`src/rtl/seq_ctrl.sv`:
```
// seq_ctrl: multi-cycle FETCH/DECODE/EXEC/WB sequencer for an RV32I subset (OP, OP-IMM, BEQ/BNE, LUI).
// Define SEQ_CTRL_BARREL_SHIFT_EN for single-cycle shifts; otherwise shifts run one bit per EXEC cycle.
module seq_ctrl #(
    parameter logic [31:0] RESET_PC = 32'h0000_0000
) (
    input  logic        clk,
    input  logic        reset,
    output logic        imem_req,
    output logic [31:0] imem_addr,
    input  logic        imem_ack,
    input  logic [31:0] imem_rdata,
    output logic [4:0]  rf_raddr1,
    output logic [4:0]  rf_raddr2,
    input  logic [31:0] rf_rdata1,
    input  logic [31:0] rf_rdata2,
    output logic        rf_we,
    output logic [4:0]  rf_waddr,
    output logic [31:0] rf_wdata,
    output logic [31:0] pc,
    output logic        halt
);

    typedef enum logic [2:0] {S_FETCH, S_DECODE, S_EXEC, S_WB, S_HALT} state_t;

    state_t      r_state;
    logic [31:0] r_pc;
    logic [31:0] r_inst;
    logic [31:0] r_op1;
    logic [31:0] r_op2;
    logic [31:0] r_imm;
    logic [4:0]  r_cnt;
    logic        r_taken;
    logic        r_halt;
    logic        r_rf_we;
    logic [4:0]  r_rf_waddr;
    logic [31:0] r_rf_wdata;

    logic [4:0]  w_opcode;
    logic [2:0]  w_funct3;
    logic [6:0]  w_funct7;
    logic        w_isOp;
    logic        w_isOpImm;
    logic        w_isBranch;
    logic        w_isLui;
    logic        w_isShift;
    logic        w_legal;
    logic        w_taken;
    logic        w_writes;
    logic        w_execDone;
    logic [31:0] w_immI;
    logic [31:0] w_immB;
    logic [31:0] w_immU;
    logic [31:0] w_opB;
    logic [31:0] w_addSub;
    logic [31:0] w_step;
    logic [31:0] w_shiftRes;
    logic [31:0] w_result;

    assign w_opcode   = r_inst[6:2];
    assign w_funct3   = r_inst[14:12];
    assign w_funct7   = r_inst[31:25];
    assign w_isOp     = (w_opcode == 5'b01100);
    assign w_isOpImm  = (w_opcode == 5'b00100);
    assign w_isBranch = (w_opcode == 5'b11000);
    assign w_isLui    = (w_opcode == 5'b01101);
    assign w_isShift  = (w_isOp || w_isOpImm) && ((w_funct3 == 3'b001) || (w_funct3 == 3'b101));

    assign w_immI = {{20{r_inst[31]}}, r_inst[31:20]};
    assign w_immB = {{19{r_inst[31]}}, r_inst[31], r_inst[7], r_inst[30:25], r_inst[11:8], 1'b0};
    assign w_immU = {r_inst[31:12], 12'h000};

    always_comb begin
        w_legal = 1'b0;
        if (r_inst[1:0] == 2'b11) begin
            case (w_opcode)
                5'b01100: begin
                    case (w_funct3)
                        3'b000, 3'b101: w_legal = (w_funct7 == 7'b0000000) || (w_funct7 == 7'b0100000);
                        3'b001:         w_legal = (w_funct7 == 7'b0000000);
                        default:        w_legal = 1'b0;
                    endcase
                end
                5'b00100: begin
                    case (w_funct3)
                        3'b000:  w_legal = 1'b1;
                        3'b001:  w_legal = (w_funct7 == 7'b0000000);
                        3'b101:  w_legal = (w_funct7 == 7'b0000000) || (w_funct7 == 7'b0100000);
                        default: w_legal = 1'b0;
                    endcase
                end
                5'b11000: w_legal = (w_funct3 == 3'b000) || (w_funct3 == 3'b001);
                5'b01101: w_legal = 1'b1;
                default:  w_legal = 1'b0;
            endcase
        end
    end

    // Bit 30 selects SUB for OP and the arithmetic variant for right shifts.
    assign w_opB    = w_isOpImm ? r_imm : r_op2;
    assign w_addSub = (w_isOp && r_inst[30]) ? (r_op1 - w_opB) : (r_op1 + w_opB);
    assign w_taken  = w_funct3[0] ? (r_op1 != r_op2) : (r_op1 == r_op2);
    assign w_writes = (w_isOp || w_isOpImm || w_isLui) && (r_inst[11:7] != 5'd0);

`ifdef SEQ_CTRL_BARREL_SHIFT_EN
    logic [31:0] w_sra;
    assign w_sra      = $signed(r_op1) >>> r_cnt;
    assign w_shiftRes = (w_funct3 == 3'b001) ? (r_op1 << r_cnt) : (r_inst[30] ? w_sra : (r_op1 >> r_cnt));
    assign w_step     = r_op1;
    assign w_execDone = 1'b1;
`else
    // r_op1 doubles as the shift register; the last bit is taken combinationally on the final EXEC cycle.
    assign w_step     = (w_funct3 == 3'b001) ? {r_op1[30:0], 1'b0} : {r_inst[30] & r_op1[31], r_op1[31:1]};
    assign w_shiftRes = (r_cnt == 5'd0) ? r_op1 : w_step;
    assign w_execDone = !w_isShift || (r_cnt <= 5'd1);
`endif

    assign w_result = w_isLui ? r_imm : (w_isShift ? w_shiftRes : w_addSub);

    always_ff @(posedge clk or posedge reset) begin
        if (reset) begin
            r_state    <= S_FETCH;
            r_pc       <= RESET_PC;
            r_inst     <= 32'h0;
            r_op1      <= 32'h0;
            r_op2      <= 32'h0;
            r_imm      <= 32'h0;
            r_cnt      <= 5'd0;
            r_taken    <= 1'b0;
            r_halt     <= 1'b0;
            r_rf_we    <= 1'b0;
            r_rf_waddr <= 5'd0;
            r_rf_wdata <= 32'h0;
        end else begin
            case (r_state)
                S_FETCH: begin
                    if (imem_ack) begin
                        r_inst  <= imem_rdata;
                        r_state <= S_DECODE;
                    end
                end
                S_DECODE: begin
                    if (w_legal) begin
                        r_op1   <= rf_rdata1;
                        r_op2   <= rf_rdata2;
                        r_imm   <= w_isOpImm ? w_immI : (w_isBranch ? w_immB : w_immU);
                        r_cnt   <= w_isOp ? rf_rdata2[4:0] : r_inst[24:20];
                        r_state <= S_EXEC;
                    end else begin
                        r_halt  <= 1'b1;
                        r_state <= S_HALT;
                    end
                end
                S_EXEC: begin
                    if (w_execDone) begin
                        r_rf_we    <= w_writes;
                        r_rf_waddr <= r_inst[11:7];
                        r_rf_wdata <= w_result;
                        r_taken    <= w_isBranch && w_taken;
                        r_state    <= S_WB;
                    end else begin
                        r_op1 <= w_step;
                        r_cnt <= r_cnt - 5'd1;
                    end
                end
                S_WB: begin
                    r_rf_we <= 1'b0;
                    r_pc    <= r_taken ? (r_pc + r_imm) : (r_pc + 32'd4);
                    r_state <= S_FETCH;
                end
                default: r_state <= S_HALT;
            endcase
        end
    end

    assign imem_req  = (r_state == S_FETCH);
    assign imem_addr = r_pc;
    assign rf_raddr1 = r_inst[19:15];
    assign rf_raddr2 = r_inst[24:20];
    assign rf_we     = r_rf_we;
    assign rf_waddr  = r_rf_waddr;
    assign rf_wdata  = r_rf_wdata;
    assign pc        = r_pc;
    assign halt      = r_halt;

endmodule

```
`config.mk`:
```
export PLATFORM = asap7
export DESIGN_NAME = seq_ctrl
export DESIGN_NICKNAME = d
export VERILOG_FILES = /design/src/rtl/seq_ctrl.sv
export SDC_FILE = /design/constraint.sdc
export NUM_CORES = 1
export LEC_CHECK = 0
export BUFFER_PORTS_ARGS = -buffer_cell BUFx2_ASAP7_75t_R
export CAP_MARGIN = 20
export CORE_ASPECT_RATIO = 0.7
export CORE_MARGIN = 0.5
export CORE_UTILIZATION = 55
export CORNER = BC
export DETAILED_ROUTE_END_ITERATION = 7
export HOLD_SLACK_MARGIN = 10.0
export PLACE_DENSITY = 0.8
export SETUP_SLACK_MARGIN = 5.0
export SLEW_MARGIN = 5
export SYNTH_ARGS = -nofsm -noshare
export SYNTH_HDL_FRONTEND = slang
export SYNTH_SLANG_ARGS = --single-unit
```
`constraint.sdc`:
```
# times in ps, capacitances in fF
create_clock -name clk -period 420 [get_ports clk]
set_input_delay 63 -clock clk [delete_from_list [all_inputs] [get_ports clk]]
set_output_delay 63 -clock clk [all_outputs]
set_load 3 [all_outputs]
```
==> results.json, run 1 <==
{
  "seq_area_um2": 78.8,
  "clkPwrFrac_pct": 51.6,
  "drc": 0,
  "async_reset_ff_share_pct": 100,
  "p_seq_share_pct": 36.1,
  "synth_top_area_share_pct": 28.7,
  "cts_root_buf": "BUFx8",
  "cpMostUsedCell": "OA211x2",
  "ys.warnings.count": 1,
  "max_stage_delay_ps": 52,
  "cts_tree": "done",
  "drive_gt1_share_pct": 45.6,
  "synth_ff_type": "DFFASRHQNx1",
  "dp_hpwl_mm": 5.97,
  "insertedDiodeCount": 0,
  "pin_count": 213,
  "insertion_delay_ps": 66,
  "die-area_um2": 546,
  "holdCritPathClass": "in2async",
  "swShare_pct": 32.0,
  "required_ps": 469,
  "drt_first_pass_iters": 4,
  "seq_area_frac_synth_pct": 28.7,
  "grt.total_usage_pct": 16.1,
  "r2r-start": "r_inst[3]",
  "clkTransAtPathRegs_ps": 14,
  "synth_cell_types": 41,
  "rsz0062_at_grt": "true",
  "crit_buf_inv": 2,
  "criticalPathCategory": "reg2reg",
  "power.internal_w": 0.000783,
  "crit_path_top_delay_cell": "DFFASRHQNx1",
  "postLayoutSetupSlackWorst_ps": -15.0,
  "area_delta_synth_final_pct": 16.1,
  "p_per_area_nw_per_um2": 3610,
  "crit_family": "compound AO/OA/AOI/OAI gates",
  "p_switching_w": 0.000369,
  "yosys.cell_count.top_type": "AO21x1",
  "period_minus_slack_ps": 435,
  "worstMarginPinSlew_ps": 264,
  "nNetsFinal": 2763,
  "grt_pass1_vias": 20303,
  "violations": "setup timing",
  "netlist_area_um2": 275,
  "clock_sinks": 208,
  "synth-seq-cells": 208,
  "grt_max_degree": 82,
  "drt_iter0_markers": 790,
  "leakage_nw": 224,
  "synthCells": 2179,
  "pre_cts_ws_ps": -8.83,
  "end_kind": "flop",
  "die_w_um": 27.7,
  "skew_ps": 7.64,
  "setup_violations": 8,
  "drv_slew": 0,
  "vias": 23172,
  "synth.avg_cell_area_um2": 0.126,
  "vias_per_cell": 8.15,
  "slew_headroom_pct": 17.5,
  "outcome": "finished with violations",
  "cp_data_arrival_time_ps": 484,
  "period_share_pct": 104,
  "max_freq_mhz": 2300,
  "clk_path_buf_depth": 3,
  "fillCellCount": 2545,
  "h-tree-depth": 1,
  "cp_max_fo": 5,
  "grt_pass1_wl_mm": 11.2,
  "crit_chain": "NAND2x1, OR4x1, BUFx6f, BUFx6f, AOI21x1, OA31x2, XNOR2x2, XNOR2x2, OR4x1, OA21x2, OA221x2, OA211x2, OA211x2, OR5x1, OA211x2, AOI221x1",
  "dieHeight_um": 19.7,
  "cp-start-kind": "flop",
  "ir_worst_vdd_mv": 3.51,
  "netlist_top_cells_area": "DFFASRHQNx1 29%, AO21x1 9.7%, XNOR2x2 6.7%",
  "hold_viol_final": 0,
  "cts_made_buffers": 13,
  "p_total_w": 0.00115,
  "drt_wl_total_mm": 7.49,
  "max-cap-violations": 0,
  "io_buffers": 212,
  "placed_cells": 2764,
  "antenna_left": 0,
  "startpoint": "r_inst[3]",
  "synth_area_leader_cell": "DFFASRHQNx1",
  "rows": 69,
  "initial_utilization_pct": 55.3,
  "combPwrFrac_pct": 12.2,
  "final_cells": 2842,
  "avgRoutedWirePerCell_um": 2.64,
  "grt_overflow_total": 0,
  "gp_congestion": 0.685,
  "synth_common_cells": "306 x AO21x1, 226 x BUFx2, 208 x DFFASRHQNx1",
  "multi_input_area_um2": 173,
  "core_um2": 497
}
==> registers in the layout (all words and copies together) (netlist names) <==
register and flops:
imem_addr 32, rf_wdata 32, r_op1 32, rf_we 1
rf_waddr 5, r_imm 32, r_inst 32, r_taken 1
r_state 3, r_op2 32, r_cnt 5, halt 1
==> power by group through the flow <==
stage,clock network [W],registers [W],logic (W)
after floorplan,0,0.000428,0.0000865
after global placement,0,0.000427,0.000129
after detailed placement,0,0.000427,0.000130
after CTS,0.000593,0.000417,0.000138
after global routing,0.000616,0.000415,0.000147
final,0.000595,0.000416,0.000141
==> area by class of cell <==
cell class,count,share of cell area (%)
clock inverters,6,0.411
clock buffers,16,1.35
multi-input cells,1584,54.2
well taps,173,1.58
repair buffers,489,12.7
tie cells,208,2.85
inverters,158,2.19
flip-flops and latches,208,24.7
==> placed cells by master (no fill, tap or decap), drive strengths merged, types with 74 or more instances in the layout <==
| cell | count |
|---|---|
| NOR2 | 74 |
| AND2 | 119 |
| TIEHI | 208 |
| XOR2 | 76 |
| AO21 | 306 |
| BUF | 505 |
| OR2 | 78 |
| INV | 161 |
| DFFASRHQN | 208 |
| NAND2 | 115 |
| OA21 | 144 |
| OA211 | 87 |
| XNOR2 | 116 |
==> through the flow <==
stage,instance area (µm²),setup TNS [ps],util (%),hold WS (ps)
final,319,-83.5,64.2,8.96
after CTS,318,-19.7,64.0,10.0
after global placement,309,-1.20,62.2,37.7
after global routing,319,-152,64.2,10.2
after detailed placement,309,-24.1,62.2,37.5
after floorplan,285,-92.1,-,36.0
==> per-layer routing <==
| layer | wire, µm | vias up | part of all wire, % | GRT usage (%) |
|---|---|---|---|---|
| M1 | - | 8285 | - | - |
| M2 | 2500 | 12517 | 33 | 38.3 |
| M3 | 3480 | 2117 | 46 | 31.3 |
| M4 | 1310 | 243 | 17 | 7.09 |
| M5 | 186 | 8 | 2.5 | 2.27 |
| M6 | 12 | 2 | 0.16 | 0.117 |
| M7 | 4 | - | 0.053 | 0.0726 |
==> final timing paths <==
| check | end | slack (ps) | cells past startpoint |
|---|---|---|---|
| setup / recovery | rf_wdata[29] | -15 | 16 |
| min in group clk | r_op2[30] | 11 | 2 |
| max in group asynchronous | rf_wdata[21] | 284 | 3 |
| hold reg to reg | halt | 39 | 1 |
| hold / removal | r_inst[16] | 9 | 2 |
| setup reg to reg | rf_wdata[29] | -15 | 16 |
==> repair_timing <==
action,4_1_cts,5_1_grt
endpoints found under the setup margin,13,18
setup buffers,5,11
cloned,1,0
hold buffers,37,2
gates resized for setup,7,1
pin swaps,11,20
hold endpoints to repair,37,2
==> kinds of logic after synthesis <==
family,share of synthesized area [%]
AO/OA/AOI/OAI,28.5
XOR/XNOR,11.2
buffers and inverters,8.57
flip-flops,28.7
AND/OR/NAND/NOR,21.0
adder cells (fa/ha/maj),2.06
other,0.0159
Note: power is estimated with default switching activity, not from simulation.
==> run 2, diff against run 1 <==
CTS_CLUSTER_SIZE = 12   (was default)
HOLD_SLACK_MARGIN = 15.0   (was 10.0)
SLEW_MARGIN = default   (was 5)
==> run 2 against run 1 <==
  * The run still ends with setup timing unresolved
  * Non-clock buffer count up 44
  * Sequential share of layout area fell by 0.33 points
  * Core utilization rose by 0.87 points
  * Critical path type unchanged
  * Critical endpoint unchanged
==> results.json, run 2 (synthesis results as in run 1) <==
{
  "outcome": "finished with violations",
  "violations": "setup timing",
  "mostFrequentLayoutCells": "300 x BUFx2, 299 x AO21x1, 208 x DFFASRHQNx1, 208 x TIEHIx1, 208 x BUFx3",
  "drt_iter0_markers": 768,
  "rsz0062_at_grt": "true",
  "cp_data_arrival_time_ps": 487,
  "insertedDiodeCount": 0,
  "grt_overflow_total": 0,
  "leakage_nw": 227,
  "holdCritPathClass": "in2reg",
  "cts_made_buffers": 21,
  "hold_viol_final": 0,
  "final_cells": 2887,
  "grt_pass1_wl_mm": 11.3,
  "cts_root_buf": "BUFx8",
  "io_buffers": 212,
  "insertion_delay_ps": 73,
  "dp_hpwl_mm": 5.97,
  "fillCellCount": 2460,
  "antenna_left": 0,
  "criticalPathCategory": "reg2reg",
  "required_ps": 471,
  "setup_violations": 14,
  "die_w_um": 27.7,
  "p_per_area_nw_per_um2": 4030,
  "end_kind": "flop",
  "grt.total_usage_pct": 16.4,
  "p_total_w": 0.00131,
  "nNetsFinal": 2815,
  "grtUsagem2_pct": 38.7,
  "ir_worst_vdd_mv": 4.87,
  "clkTransAtPathRegs_ps": 10,
  "drt_wl_total_mm": 7.61,
  "drv_slew": 0,
  "vias": 23452,
  "use_m4_pct": 7.11,
  "postLayoutSetupSlackWorst_ps": -16.2,
  "cp-start-kind": "flop",
  "use_m3_pct": 31.9,
  "period_share_pct": 104,
  "slew_headroom_pct": 19.4,
  "cp_max_fo": 5,
  "core_um2": 497,
  "skew_ps": 10.1,
  "worstMarginPinSlew_ps": 258,
  "max_freq_mhz": 2290,
  "reg2reg_depth": 16,
  "gp_congestion": 0.685,
  "drt_first_pass_iters": 6,
  "die-area_um2": 546,
  "area_delta_synth_final_pct": 17.6,
  "final_common_cell": "BUFx2",
  "grt_pass1_vias": 20706,
  "cts_tree": "done",
  "grt_max_degree": 82,
  "max-cap-violations": 0,
  "pin_count": 213,
  "vias_per_cell": 8.12,
  "clock_sinks": 208,
  "drc": 0,
  "avgRoutedWirePerCell_um": 2.63,
  "drive_gt1_share_pct": 46.5,
  "hold_depth": 3,
  "top_usage_layer": "M2",
  "clk_path_buf_depth": 3,
  "rows": 69,
  "initial_utilization_pct": 55.3,
  "h-tree-depth": 1,
  "placed_cells": 2764,
  "dieHeight_um": 19.7,
  "period_minus_slack_ps": 436
}
==> run 2: cell types whose count changed in the layout (fill, tap and decap cells not counted), sizes merged <==
| cell | change |
|---|---|
| BUF | +49 |
| CKINVDC | -2 |
| INV | -2 |
==> run 2: worst paths after layout <==
check / startpoint / end / slack [ps]
worst max-delay path: r_inst[3] / rf_wdata[29] / -16
worst min-delay path: imem_rdata[18] / r_inst[18] / 17
worst max register to register: r_inst[3] / rf_wdata[29] / -16
worst min register to register: rf_wdata[4] / rf_wdata[4] / 40
max in group asynchronous: reset / rf_wdata[18] / 274
min in group asynchronous: reset / r_inst[18] / 22
==> run 2: cell type report <==
cell class | instances | area (µm²) | share of cell area (%)
Multi-Input combinational cell | 1584 | 173 | 53.5
Sequential cell | 208 | 78.8 | 24.4
Tie cell | 208 | 9.10 | 2.81
Clock buffer | 21 | 6.30 | 1.95
Inverter | 158 | 6.98 | 2.16
Clock inverter | 2 | 0.467 | 0.144
Tap cell | 173 | 5.04 | 1.56
Timing Repair Buffer | 533 | 43.7 | 13.5
==> run 2: metrics by stage <==
stage / setup WS, ps / util (%) / area, µm² / setup TNS, ps / hold slack (ps)
final: -16.2 / 65.1 / 323 / -99.7 / 16.8
after global routing: -22.6 / 65.1 / 323 / -202 / 15.6
after CTS: -9.03 / 65.0 / 323 / -28.5 / 15.3
after detailed placement: -8.83 / 62.2 / 309 / -24.1 / 37.5
after global placement: -1.20 / 62.2 / 309 / -1.20 / 37.7
after floorplan: -29.9 / - / 285 / -92.1 / 36.0
==> run 2: routing by layer <==
layer  routed length (µm)  vias to the layer above
M1                      -                     8382
M2                   2490                    12517
M3                   3530                     2290
M4                   1360                      253
M5                    209                        8
M6                     13                        2
M7                      4                        -
==> run 2: power breakdown <==
part	total, W	switching (W)	internal [W]
registers	0.000419	0.000000272	0.000419
clock network	0.000735	0.000306	0.000429
logic	0.000151	0.0000767	0.0000744
==> run 2: worst max-delay path, cell delays in order (launching register included) <==
cell	delay (ps)
DFFASRHQNx1	51
NAND2x1	14
OR4x1	32
BUFx6f	18
BUFx6f	15
AOI21x1	13
OA31x2	23
XNOR2x2	27
OA211x2	25
OA33x2	29
OA21x2	16
OA221x2	29
OA211x2	25
OA211x2	27
OR5x1	30
OA211x2	28
AOI221x1	11
==> run 2: what timing repair did <==
item / CTS / global route
pin swaps: 15 / 11
endpoints found under the hold margin: 79 / 1
gates cloned: 1 / 0
hold buffers: 86 / 1
setup buffers: 9 / 3
gates resized for setup: 8 / 0
setup endpoints to repair: 16 / 20
==> run 3, diff against run 2 <==
RECOVER_POWER = 50   (was default)
==> run 3 against run 2 <==
  * The flow finishes with violations (capacitance limit, slew limit, setup timing)
  * Hold slack worse by 0.14 ps
  * Clock power hardly changed
  * Clock skew hardly changed
  * Combinational power hardly changed
  * Critical path depth stayed put
  * Sequential cell count stayed put
  * Setup slack better by 0.59 ps
  * Critical path type unchanged
  * Largest cell class unchanged
==> results.json, run 3 (synthesis results as in run 1) <==
{
  "gp_congestion": 0.685,
  "drt_wl_total_mm": 7.59,
  "insertion_delay_ps": 73,
  "vias_per_cell": 8.10,
  "postLayoutSetupSlackWorst_ps": -15.6,
  "final_area_um2": 323,
  "mostFrequentLayoutCells": "303 x BUFx2, 299 x AO21x1, 208 x DFFASRHQNx1, 208 x TIEHIx1, 207 x BUFx3",
  "criticalPathCategory": "reg2reg",
  "avgRoutedWirePerCell_um": 2.63,
  "grt_pass1_vias": 20706,
  "grt_max_degree": 82,
  "core_um2": 497,
  "period_minus_slack_ps": 436,
  "cts_made_buffers": 21,
  "drive_gt1_share_pct": 46.5,
  "placed_cells": 2764,
  "outcome": "finished with violations",
  "drv_slew": 82,
  "dp_hpwl_mm": 5.97,
  "end_kind": "flop",
  "fin_setup_tns_ps": -96.8,
  "final_common_cell": "BUFx2",
  "clkTransAtPathRegs_ps": 10,
  "hold_viol_final": 0,
  "die-area_um2": 546,
  "pin_count": 213,
  "worstHoldStart": "imem_rdata[18]",
  "top_usage_layer": "M2",
  "p_per_area_nw_per_um2": 4040,
  "hold_end": "r_inst[18]",
  "violations": "capacitance limit, slew limit, setup timing",
  "grt_overflow_total": 0,
  "clk_path_buf_depth": 3,
  "regToRegSetupSlack_ps": -16,
  "cts_tree": "done",
  "setup_violations": 12,
  "cts_root_buf": "BUFx8",
  "max-cap-violations": 1,
  "grtUsagem2_pct": 38.7,
  "p_total_w": 0.00130,
  "rsz0062_at_grt": "true",
  "io_buffers": 212,
  "grt_pass1_wl_mm": 11.3,
  "reg2reg_depth": 16,
  "r2r-end": "rf_wdata[29]",
  "m4_length_mm": 1.34,
  "skew_ps": 10.1,
  "drt_iter0_markers": 793,
  "fillCellCount": 2460,
  "antenna_left": 0,
  "drt-m2-wl_mm": 2.49,
  "clock_sinks": 208,
  "slew_headroom_pct": -80.6,
  "wl_m3_mm": 3.53,
  "ir_worst_vdd_mv": 4.87,
  "place_area_um2": 309,
  "use_m4_pct": 7.11,
  "period_share_pct": 104,
  "initial_utilization_pct": 55.3,
  "grt.total_usage_pct": 16.4,
  "nNetsFinal": 2815,
  "holdCritPathClass": "in2reg",
  "leakage_nw": 227,
  "insertedDiodeCount": 0,
  "cp_max_fo": 5,
  "hold_depth": 3,
  "dieHeight_um": 19.7,
  "drc": 0,
  "h-tree-depth": 1,
  "r2r-start": "r_inst[3]",
  "final_core_utilization_pct": 65.0,
  "final_cells": 2887,
  "area_delta_synth_final_pct": 17.5,
  "drt_first_pass_iters": 4,
  "rows": 69,
  "required_ps": 471,
  "worstMarginPinSlew_ps": 578,
  "vias": 23384,
  "cp_data_arrival_time_ps": 487,
  "cp-start-kind": "flop",
  "max_freq_mhz": 2300,
  "die_w_um": 27.7,
  "use_m3_pct": 31.9
}
[run 3: per-stage QoR]
step	hold slack, ps	setup WS, ps
global route	15.6	-22.6
floorplan	36.0	-29.9
detailed placement	37.5	-8.83
global placement	37.7	-1.20
CTS	15.3	-9.03
finish	16.7	-15.6
[run 3: cell type report]
class | instances | area (µm²) | share of cell area (%)
Timing Repair Buffer | 533 | 43.5 | 13.5
Clock buffer | 21 | 6.30 | 1.95
Sequential cell | 208 | 78.8 | 24.4
Clock inverter | 2 | 0.467 | 0.144
Inverter | 158 | 6.94 | 2.15
Tie cell | 208 | 9.10 | 2.81
Multi-Input combinational cell | 1584 | 173 | 53.5
Tap cell | 173 | 5.04 | 1.56
[run 3: worst max-delay path by stage]
stage | from | endpoint | slack (ps) | cells after the start
after floorplan | imem_addr[4] | imem_addr[31] | -30 | 14
after global placement | r_inst[3] | rf_wdata[29] | -1 | 15
after detailed placement | r_inst[3] | rf_wdata[29] | -9 | 15
after CTS | r_inst[3] | rf_wdata[29] | -9 | 16
after global routing | r_inst[3] | rf_wdata[29] | -23 | 16
final | r_inst[3] | rf_wdata[29] | -16 | 16
[run 3: repair_timing]
item,4_1_cts,5_1_grt
gates cloned,1,0
setup buffers,9,3
setup endpoints to repair,16,20
hold buffers,86,1
pin swaps,15,11
gates resized for setup,8,0
hold endpoints to repair,79,1
[run 3: worst max-delay path: stages, from the launching register on]
cell,delay [ps]
DFFASRHQNx1,51
NAND2x1,14
OR4x1,32
BUFx6f,18
BUFx6f,14
AOI21x1,13
OA31x2,23
XNOR2x2,23
XNOR2x2,29
OR4x1,24
OA21x2,20
OA221x2,29
OA211x2,25
OA211x2,27
OR5x1,30
OA211x2,28
AOI221x1,11
[run 3: metal layers]
metal  vias up  part of all wire, %
M1        8382                    -
M2       12516                   33
M3        2193                   47
M4         283                   18
M5           8                  2.8
M6           2                 0.11
M7           -                0.053
[run 3: power breakdown]
part           switching (W)  leakage, nW  internal, W
clock network       0.000306         6.55     0.000429
logic              0.0000764          199    0.0000739
registers        0.000000272         21.0     0.000419
total               0.000382          227     0.000922
